<file path="config.mk">
export PLATFORM = ihp-sg13g2
export DESIGN_NAME = data_store_buffer
export DESIGN_NICKNAME = d
export VERILOG_FILES = /design/src/rtl/data_store_buffer.sv
export SDC_FILE = /design/constraint.sdc
export NUM_CORES = 1
export LEC_CHECK = 0
export BUFFER_PORTS_ARGS = -buffer_cell sg13g2_buf_4
export CAP_MARGIN = 20
export CORE_ASPECT_RATIO = 1.4
export CORE_MARGIN = 22
export CORE_UTILIZATION = 25
export CTS_CLUSTER_SIZE = 5
export DETAILED_ROUTE_END_ITERATION = 6
export PLACE_DENSITY = 0.37
export SYNTH_ARGS = -nofsm -noshare
export SYNTH_HDL_FRONTEND = slang
export SYNTH_SLANG_ARGS = --single-unit
</file>
<file path="constraint.sdc">
create_clock -name clk -period 2.51 [get_ports clk]
set_clock_uncertainty 0.1 [all_clocks]
set_input_delay 0.251 -clock clk [delete_from_list [all_inputs] [get_ports clk]]
set_output_delay 0.251 -clock clk [all_outputs]
set_load 0.01 [all_outputs]
</file>
<file path="src/rtl/data_store_buffer.sv">
// data_store_buffer: posted-store FIFO draining to data memory, with loads serialised behind queued stores
module data_store_buffer #(
  parameter int DEPTH = 4
) (
  input  logic        clk,
  input  logic        reset_n,
  input  logic [31:0] addr,
  input  logic [31:0] write_data,
  input  logic        memwrite,
  input  logic        memread,
  input  logic [3:0]  sign_mask,
  output logic [31:0] read_data,
  output logic        clk_stall,
  output logic [31:0] mem_addr,
  output logic [31:0] mem_write_data,
  output logic [3:0]  mem_sign_mask,
  output logic        mem_memwrite,
  output logic        mem_memread,
  input  logic [31:0] mem_read_data,
  input  logic        mem_clk_stall
);
  localparam int AW = $clog2(DEPTH);
  typedef enum logic [1:0] {IDLE, REQ, BUSY, DONE} state_t;
  state_t state, state_nx;
  logic [31:0] q_addr [DEPTH];
  logic [31:0] q_data [DEPTH];
  logic [3:0]  q_mask [DEPTH];
  logic [AW-1:0] wr_ptr, rd_ptr;
  logic [AW:0] count;
  logic op_read, full, push, pop, mem_idle, issue_wr, issue_rd, busy_exit;
  assign full = count == (AW+1)'(DEPTH);
  assign push = memwrite & ~full;
  assign mem_idle = ~mem_clk_stall;
  assign issue_wr = state == IDLE & mem_idle & count != '0;
  assign issue_rd = state == IDLE & mem_idle & count == '0 & memread & ~memwrite;
  assign busy_exit = state == BUSY & mem_idle;
  assign pop = busy_exit & ~op_read;
  assign clk_stall = reset_n & ((memwrite & full) | (memread & ~memwrite & state != DONE));
  always_comb begin
    state_nx = state;
    case (state)
      IDLE: state_nx = issue_wr | issue_rd ? REQ : IDLE;
      REQ: state_nx = BUSY;
      BUSY: state_nx = mem_idle ? (op_read ? DONE : IDLE) : BUSY;
      default: state_nx = IDLE;
    endcase
  end
  always_ff @(posedge clk)
    state <= !reset_n ? IDLE : state_nx;
  always_ff @(posedge clk)
    if (push) begin
      q_addr[wr_ptr] <= addr;
      q_data[wr_ptr] <= write_data;
      q_mask[wr_ptr] <= sign_mask;
    end
  always_ff @(posedge clk)
    if (!reset_n) begin
      wr_ptr <= '0;
      rd_ptr <= '0;
      count <= '0;
    end else begin
      wr_ptr <= wr_ptr + AW'(push);
      rd_ptr <= rd_ptr + AW'(pop);
      count <= count + (AW+1)'(push) - (AW+1)'(pop);
    end
  always_ff @(posedge clk)
    if (!reset_n) begin
      mem_addr <= '0;
      mem_write_data <= '0;
      mem_sign_mask <= '0;
      mem_memwrite <= 1'b0;
      mem_memread <= 1'b0;
      read_data <= '0;
      op_read <= 1'b0;
    end else begin
      mem_memwrite <= issue_wr;
      mem_memread <= issue_rd;
      if (issue_wr) begin
        mem_addr <= q_addr[rd_ptr];
        mem_write_data <= q_data[rd_ptr];
        mem_sign_mask <= q_mask[rd_ptr];
        op_read <= 1'b0;
      end else if (issue_rd) begin
        mem_addr <= addr;
        mem_sign_mask <= sign_mask;
        op_read <= 1'b1;
      end
      if (busy_exit & op_read) read_data <= mem_read_data;
    end
endmodule

</file>
==> impl_metrics.tcl, run 1 <==
set metrics [dict create \
    drt-metal2-wl_mm 35.8 \
    grt_max_degree 17 \
    outcome "complete, but fails checks" \
    viasPerCell 5.29 \
    drt_iter0_drc 251 \
    wl_per_cell_um 32.7 \
    seq_area_frac_synth_pct 60.8 \
    start_kind "input pin" \
    timing.final.crit_period_ps 1890 \
    antenna_cells 0 \
    yosys_warnings 1 \
    drv_cap 0 \
    max_slew_margin_pct 81.4 \
    hold_viol_final 0 \
    start_util_pct 25.3 \
    power_mw 20.8 \
    final_net_count 2162 \
    cts_resized 0 \
    routabilityCongestion 0.524 \
    synth-seq-cells 384 \
    ir_drop_mv 3.96 \
    wl_metal3_mm 31.4 \
    die_height_um 460 \
    die_w_um 341 \
    min_period_over_period_pct 75.2 \
    worst_pin_slew_ps 467 \
    syn-mean-instance-area_um2 25.1 \
    p_leak_nw 5310 \
    setup_viol_count_final 0 \
    io_buffer_count 207 \
    htree_num_levels 4 \
    final_cell_mix "dfrbpq_1, tiehi, mux2_1, buf_4, buf_1" \
    drcViolationCount 0 \
    hpwl_mm 50.2 \
    dr_wl_metal4_um 198 \
    utilization_pct 34.9 \
    grt_usage_pct 5.73 \
    vias 10900 \
    synth_area_leader_cell "dfrbpq_1" \
    clock_path_buffers 3 \
    cp_data_arrival_time_ps 1990 \
    rows 109 \
    crit_type "in -> reg" \
    clk_latency_ps 330 \
    maxSlewViolCount 0 \
    synth_area_um2 30900 \
    violations "max-fanout violations" \
    post-cts-setup-buffer-count 0 \
    firstDrtPassIters 4 \
    grt_pass1_wl_mm 99.7 \
    cellPowerDensity_nw_per_um2 487 \
    cp-end-kind "register" \
    areaGrowthSynthToFinish_pct 38.1 \
    drive_gt1_share_pct 15.8 \
    clockRootBuffer "buf_16" \
    overflow 0 \
    taps 0 \
    hold_class "in -> reg" \
    synth_top_area_share_pct 60.8 \
    cts_buffers 94 \
    crit_required_ps 2610 \
    crit_fanout 8 \
    synthCells 1230 \
    io_pins 208 \
    clk_pin_slew_ps 20 \
    drt.antenna.violating_nets 0 \
    fmax_mhz 530 \
    routed_wl_mm 67.4 \
    fp.dieArea_um2 157000 \
    rsz0062_at_grt "no" \
    synthTopCellsByArea "dfrbpq_1, mux2_1, mux4_1" \
    fanout_violations 1 \
    synth.distinct_cells 25 \
    tns_ps 0 \
    numClockSinks 384 \
    synthFlopType "dfrbpq_1" \
    antenna_found_initial 0 \
    grt_pass1_vias 12600 \
    cts_tree "built" \
    core_area_um2 122000 \
]
-- final cells by class --
class | instances | area [um2]
Sequential cell | 384 | 18800
Timing Repair Buffer | 444 | 5710
Clock inverter | 1 | 5.44
Inverter | 5 | 27.2
Clock buffer | 97 | 4400
Tie cell | 384 | 2790
Fill cell | 7622 | 79700
Multi-Input combinational cell | 744 | 11000
-- cell families (layout without fill, tap and decap cells) --
family	after synthesis	count (layout)	synth area share [%]
compound gates	115	115	3.39
xor+xnor	4	4	0.188
buf+inv	101	547	3.65
flops	384	384	60.8
mux	341	341	24.4
other cells	1	384	0.0235
simple gates	284	284	7.51
-- sequential cells by signal, indices dropped and copies added, names as in the netlist --
signal,count
mem_memread,1
op_read,1
mem_memwrite,1
q_addr,128
wr_ptr,2
mem_sign_mask,4
q_data,128
mem_addr,32
state,2
mem_write_data,32
read_data,32
rd_ptr,2
q_mask,16
count,3
-- stage by stage --
stage          setup WS [ps]  area (um2)  hold WS (ps)  instances
4_1_cts                  589       42700          2.35       2058
6_report                 623       42700          52.9       2059
3_3_place_gp             587       36700           196       1860
2_1_floorplan           1260       33700           194       1613
3_5_place_dp             615       36700           194       1860
5_1_grt                  453       42700          17.4       2059
-- per-layer routing --
layer / global-route usage, % / vias up / share of wire, %
Metal5: 0 / - / 0
Metal4: 0 / 0 / 0.29
Metal3: 9.87 / 30 / 47
Metal2: 13.3 / 4814 / 53
Metal1: - / 6047 / -
-- what timing repair did --
action	4_1_cts	5_1_grt
hold buffers	100	1
endpoints found under the setup margin	0	0
hold endpoints to repair	303	1
-- Yosys cell counts, types with 22 or more instances --
master,count
nor2_1,83
mux2_1,273
a21oi_1,73
nand2b_1,68
buf_2,27
o21ai_1,41
nor3_1,45
buf_1,35
buf_4,22
mux4_1,68
dfrbpq_1,384
nand2_1,70
-- power breakdown --
group | total [mW] | switching, mW | internal (mW)
Clock | 7.90 | 2.30 | 5.59
Combinational | 2.01 | 0.689 | 1.32
Sequential | 10.9 | 0.531 | 10.4
Total | 20.8 | 3.52 | 17.3
-- path summary, 6_finish.rpt --
check | startpoint | to | slack (ps) | cells after the start
worst max-delay path | mem_clk_stall | mem_write_data[10] | 620 | 8
worst min-delay path | addr[17] | q_addr[1][17] | 50 | 2
worst max register to register | count[0] | mem_addr[16] | 710 | 7
worst min register to register | mem_write_data[1] | mem_write_data[1] | 200 | 2
-- worst max-delay path, stage by stage --
cell           delay (ps)
dlygate4sd3_1         400
buf_4                 110
nor3_1                160
nand2b_1              440
buf_1                 260
buf_1                 170
nand2b_1              120
a21oi_1                70
Power figures use the tool's default switching activity.
==> run 2, diff against run 1 <==
--- a/config.mk
+++ b/config.mk
@@ -5,6 +5,7 @@
 export SDC_FILE = /design/constraint.sdc
 export NUM_CORES = 1
 export LEC_CHECK = 0
+export ABC_AREA = 1
 export BUFFER_PORTS_ARGS = -buffer_cell sg13g2_buf_4
 export CAP_MARGIN = 20
 export CORE_ASPECT_RATIO = 1.4
@@ -12,7 +13,7 @@
 export CORE_UTILIZATION = 25
 export CTS_CLUSTER_SIZE = 5
 export DETAILED_ROUTE_END_ITERATION = 6
-export PLACE_DENSITY = 0.37
+export PLACE_DENSITY = 0.38
 export SYNTH_ARGS = -nofsm -noshare
 export SYNTH_HDL_FRONTEND = slang
 export SYNTH_SLANG_ARGS = --single-unit
==> constraint.sdc (replaced) <==
create_clock -name clk -period 1.7 [get_ports clk]
set_clock_uncertainty 0.1 [all_clocks]
set_input_delay 0.17 -clock clk [delete_from_list [all_inputs] [get_ports clk]]
set_output_delay 0.17 -clock clk [all_outputs]
set_load 0.01 [all_outputs]
==> impl_metrics.tcl, run 2 <==
set metrics [dict create \
    setup_viol_count_final 0 \
    synth-seq-cells 384 \
    die_height_um 468 \
    stdcell_area_um2 44500 \
    yosysMostFrequentCell "dfrbpq_1" \
    dr_wl_metal4_um 678 \
    synthCells 1941 \
    crit_fanout 7 \
    r2r_cells 8 \
    yosys_warnings 1 \
    crit_type "in -> reg" \
    reg.largest.list "q_addr (128), q_data (128)" \
    wl_metal3_mm 33.5 \
    utilization_pct 35.1 \
    rows 111 \
    fanout_violations 1 \
    hold_path_depth 3 \
    fmax_mhz 612 \
    synth.distinct_cells 28 \
    drive_gt1_share_pct 15.3 \
    die_w_um 347 \
    place_area_um2 38400 \
    crit_required_ps 1800 \
    combinationalPowerShare_pct 12.3 \
    final_net_count 2934 \
    clk_pin_slew_ps 20 \
    seq_area_frac_synth_pct 58.6 \
    drt-metal2-wl_mm 41.9 \
    cts_tree "built" \
    taps 0 \
    clockRootBuffer "buf_16" \
    instances_no_fill 2831 \
    synth_top_area_share_pct 58.6 \
    internal_power_mw 26.4 \
    start_util_pct 25.3 \
    max_slew_margin_pct 88.6 \
    rsz0062_at_grt "no" \
    htree_num_levels 4 \
    synth_area_um2 32100 \
    routabilityCongestion 0.512 \
    vias 14800 \
    synth_area_leader_cell "dfrbpq_1" \
    drt_iter0_drc 390 \
    timing.final.crit_period_ps 1630 \
    viasPerCell 5.23 \
    io_pins 208 \
    switching_share_pct 19.8 \
    io_buffer_count 207 \
    drv_cap 0 \
    firstDrtPassIters 4 \
    cp-end-kind "register" \
    outcome "complete, but fails checks" \
    routed_wl_mm 76.0 \
    drcViolationCount 0 \
    drt.antenna.violating_nets 0 \
    ir_drop_mv 9.73 \
    overflow 0 \
    grt_usage_pct 6.19 \
    grt_max_degree 17 \
    grt_pass1_wl_mm 115 \
    core_area_um2 127000 \
    grt_pass1_vias 16000 \
    final_cell_mix "dfrbpq_1, tiehi, o21ai_1, nand2_1, buf_4" \
    start_kind "input pin" \
    antenna_found_initial 0 \
    clk_latency_ps 330 \
    worst_pin_slew_ps 286 \
    power_frac_seq_pct 52.1 \
    synthFlopType "dfrbpq_1" \
    hpwl_mm 58.2 \
    min_period_over_period_pct 96.0 \
    p_leak_nw 5430 \
    clock_path_buffers 3 \
    violations "max-fanout violations" \
    numClockSinks 384 \
    hold_viol_final 0 \
    maxSlewViolCount 0 \
    hold_class "in -> reg" \
    synthTopCellsByArea "dfrbpq_1, o21ai_1, nand2_1" \
    cellPowerDensity_nw_per_um2 738 \
    clkPwrFrac_pct 35.6 \
    fp.dieArea_um2 162000 \
    wl_per_cell_um 26.8 \
    dp_cells 2631 \
    netSwitchingPower_mw 6.50 \
    syn-mean-instance-area_um2 16.5 \
    synth_common_cells "dfrbpq_1, o21ai_1, nand2_1, a21oi_1, inv_1" \
    areaGrowthSynthToFinish_pct 38.8 \
    holdWs_ps 48.3 \
    cp_data_arrival_time_ps 1730 \
    tns_ps 0 \
    cts_buffers 94 \
    antenna_cells 0 \
]
==> run 2: cell count changes after synthesis, moves of 35 or more <==
cell and change:
mux4_1 -68, nor3_1 -35, nand2_1 +293, inv_1 +171
nand3_1 +37, a21oi_1 +130, mux2_1 -273, buf_2 +45
o21ai_1 +334
==> run 2: cell families after synthesis <==
group,after synthesis,share of synthesized area [%]
compound gates,611,17.5
xor+xnor,2,0.0905
buf+inv,324,7.93
flops,384,58.6
other cells,1,0.0226
simple gates,619,15.8
==> run 2: critical path, stage by stage <==
cell and delay, ps:
dlygate4sd3_1 400, buf_4 110, inv_4 30, nand3_1 110, or2_1 190, buf_1 230, buf_1 190, a21oi_1 150
a21oi_1 60, a21oi_1 70
==> run 2: layer usage <==
layer	up-vias	share of wire (%)	track usage [%]
Metal1	8104	-	-
Metal2	6630	55	15.2
Metal3	83	44	10.1
Metal4	0	0.89	0
Metal5	-	0	0
==> run 2: final cells by class <==
| type | instances | area, um2 |
|---|---|---|
| clock buffers | 97 | 4400 |
| clock inverters | 1 | 5.44 |
| fillers | 8245 | 82400 |
| inverters | 183 | 1020 |
| multi-input cells | 1232 | 10700 |
| flip-flops and latches | 384 | 18800 |
| tie cells | 384 | 2790 |
| repair buffers | 550 | 6770 |
==> run 2: worst paths after layout <==
path,from,endpoint,slack [ps]
setup / recovery,mem_clk_stall,mem_addr[25],70
hold / removal,addr[10],q_addr[2][10],50
setup reg to reg,state[0],mem_addr[25],200
hold reg to reg,q_mask[1][1],q_mask[1][1],180
==> run 2: timing repair <==
item	in CTS	in global routing
resized for setup	0	1
hold buffers	101	0
setup endpoints to repair	0	17
setup buffers	0	1
endpoints found under the hold margin	306	0
==> run 2: through the flow <==
step	total power [mW]	worst slack, ps
floorplan	19.7	532
detailed placement	21.2	92.8
CTS	33.2	61.4
finish	32.9	67.2
global placement	21.1	151
global route	34.3	2.33
==> run 2: power by group through the flow <==
stage / combinational [mW] / clock (mW) / sequential (mW)
2_1_floorplan: 2.72 / 0 / 16.9
3_3_place_gp: 3.91 / 0 / 17.2
3_5_place_dp: 3.93 / 0 / 17.2
4_1_cts: 4.11 / 11.9 / 17.2
5_1_grt: 4.66 / 12.3 / 17.4
6_report: 4.05 / 11.7 / 17.1
==> run 3, diff against run 2 <==
--- a/config.mk
+++ b/config.mk
@@ -9,10 +9,11 @@
 export BUFFER_PORTS_ARGS = -buffer_cell sg13g2_buf_4
 export CAP_MARGIN = 20
 export CORE_ASPECT_RATIO = 1.4
-export CORE_MARGIN = 22
+export CORE_MARGIN = 25
 export CORE_UTILIZATION = 25
 export CTS_CLUSTER_SIZE = 5
 export DETAILED_ROUTE_END_ITERATION = 6
+export MAX_ROUTING_LAYER = Metal4
 export PLACE_DENSITY = 0.38
 export SYNTH_ARGS = -nofsm -noshare
 export SYNTH_HDL_FRONTEND = slang
==> impl_metrics.tcl, run 3 (synthesis gave the netlist of run 2 again) <==
set metrics [dict create \
    outcome "complete, but fails checks" \
    violations "max-fanout violations" \
    viasPerCell 5.21 \
    ir_drop_mv 14.4 \
    clk_pin_slew_ps 20 \
    grt_usage_pct 8.27 \
    start_kind "input pin" \
    clockRootBuffer "buf_16" \
    p_leak_nw 5420 \
    die_height_um 474 \
    grt_max_degree 17 \
    grt_pass1_wl_mm 115 \
    drcViolationCount 0 \
    max_stage_delay_ps 400 \
    rsz0062_at_grt "no" \
    firstDrtPassIters 4 \
    crit_fanout 8 \
    numClockSinks 384 \
    clk_latency_ps 340 \
    hold_viol_final 0 \
    vias 14700 \
    dp_cells 2620 \
    crit_chain "dlygate4sd3_1 > buf_4 > inv_4 > nand3_1 > or2_1 > nor2b_2 > buf_8 > inv_4 > buf_1 > nor2b_1 > nor3_2 > nor2_1" \
    final_net_count 2924 \
    routed_wl_mm 76.1 \
    hold_class "in -> reg" \
    start_util_pct 25.3 \
    worst_pin_slew_ps 246 \
    fp.dieArea_um2 167000 \
    areaGrowthSynthToFinish_pct 38.8 \
    cellPowerDensity_nw_per_um2 739 \
    maxSlewViolCount 0 \
    drive_gt1_share_pct 15.3 \
    core_area_um2 127000 \
    cp_slowest_cell "dlygate4sd3_1" \
    hpwl_mm 58.5 \
    fin_ws_ps 106 \
    rows 111 \
    max_slew_margin_pct 90.2 \
    taps 0 \
    instances_no_fill 2821 \
    cts_tree "built" \
    fmax_mhz 627 \
    io_buffer_count 207 \
    pre_cts_ws_ps 97.3 \
    htree_num_levels 4 \
    crit_type "in -> reg" \
    fillerInstances 8232 \
    critical_path.most_common_cell "inv_4" \
    clock_path_buffers 3 \
    final_cell_mix "dfrbpq_1, tiehi, o21ai_1, nand2_1, buf_4" \
    place_area_um2 38400 \
    routabilityCongestion 0.588 \
    timing.final.crit_period_ps 1590 \
    stdcell_area_um2 44500 \
    wl_metal3_mm 33.5 \
    overflow 0 \
    holdWs_ps 41.0 \
    cp-end-kind "register" \
    wl_per_cell_um 27.0 \
    drt_iter0_drc 466 \
    drt-metal2-wl_mm 42.2 \
    dr_wl_metal4_um 369 \
    utilization_pct 35.1 \
    grt_pass1_vias 16100 \
    antenna_found_initial 0 \
    drt.antenna.violating_nets 0 \
    antenna_cells 0 \
    setup_viol_count_final 0 \
    crit_required_ps 1810 \
    tns_ps 0 \
    min_period_over_period_pct 93.8 \
    power_mw 32.9 \
    drv_cap 0 \
    io_pins 208 \
    die_w_um 353 \
    cts_buffers 94 \
    fanout_violations 1 \
    reg.largest.list "q_addr (128), q_data (128)" \
    cp_data_arrival_time_ps 1700 \
]
[run 3: timing repair]
action	4_1_cts	5_1_grt
resized for setup	0	2
hold buffers	99	0
setup buffers	0	4
setup endpoints to repair	0	11
hold endpoints to repair	290	0
[run 3: layout make-up]
| type | count | area [um2] | area share, % |
|---|---|---|---|
| sequential | 384 | 18800 | 42.3 |
| clock buffer | 97 | 4400 | 9.88 |
| inverter | 183 | 1020 | 2.30 |
| timing repair buffer | 540 | 6770 | 15.2 |
| tie | 384 | 2790 | 6.26 |
| multi-input combinational | 1232 | 10700 | 24.1 |
| clock inverter | 1 | 5.44 | 0.0122 |
[run 3: worst paths after layout]
| path | startpoint | endpoint | slack [ps] | cells after the start |
|---|---|---|---|---|
| worst min-delay path | addr[30] | q_addr[2][30] | 40 | 3 |
| worst min register to register | q_addr[1][17] | q_addr[1][17] | 180 | 2 |
| worst max register to register | rd_ptr[0] | mem_addr[10] | 110 | 8 |
| worst max-delay path | mem_clk_stall | mem_addr[6] | 110 | 12 |
[run 3: report_power, final]
part | total (mW) | switching (mW) | internal, mW
registers | 17.1 | 0.935 | 16.2
logic | 4.06 | 2.13 | 1.93
clock network | 11.7 | 3.46 | 8.26
total | 32.9 | 6.53 | 26.4
[run 3: critical path, delay by kind of cell]
| family | cells | cell delay (ps) |
|---|---|---|
| buf+inv | 6 | 890 |
| simple gates | 6 | 640 |
[run 3: routing by layer]
metal / track usage [%] / share of wire [%]
Metal2: 14.6 / 55
Metal3: 9.83 / 44
Metal5: - / 0
Metal4: 0 / 0.49
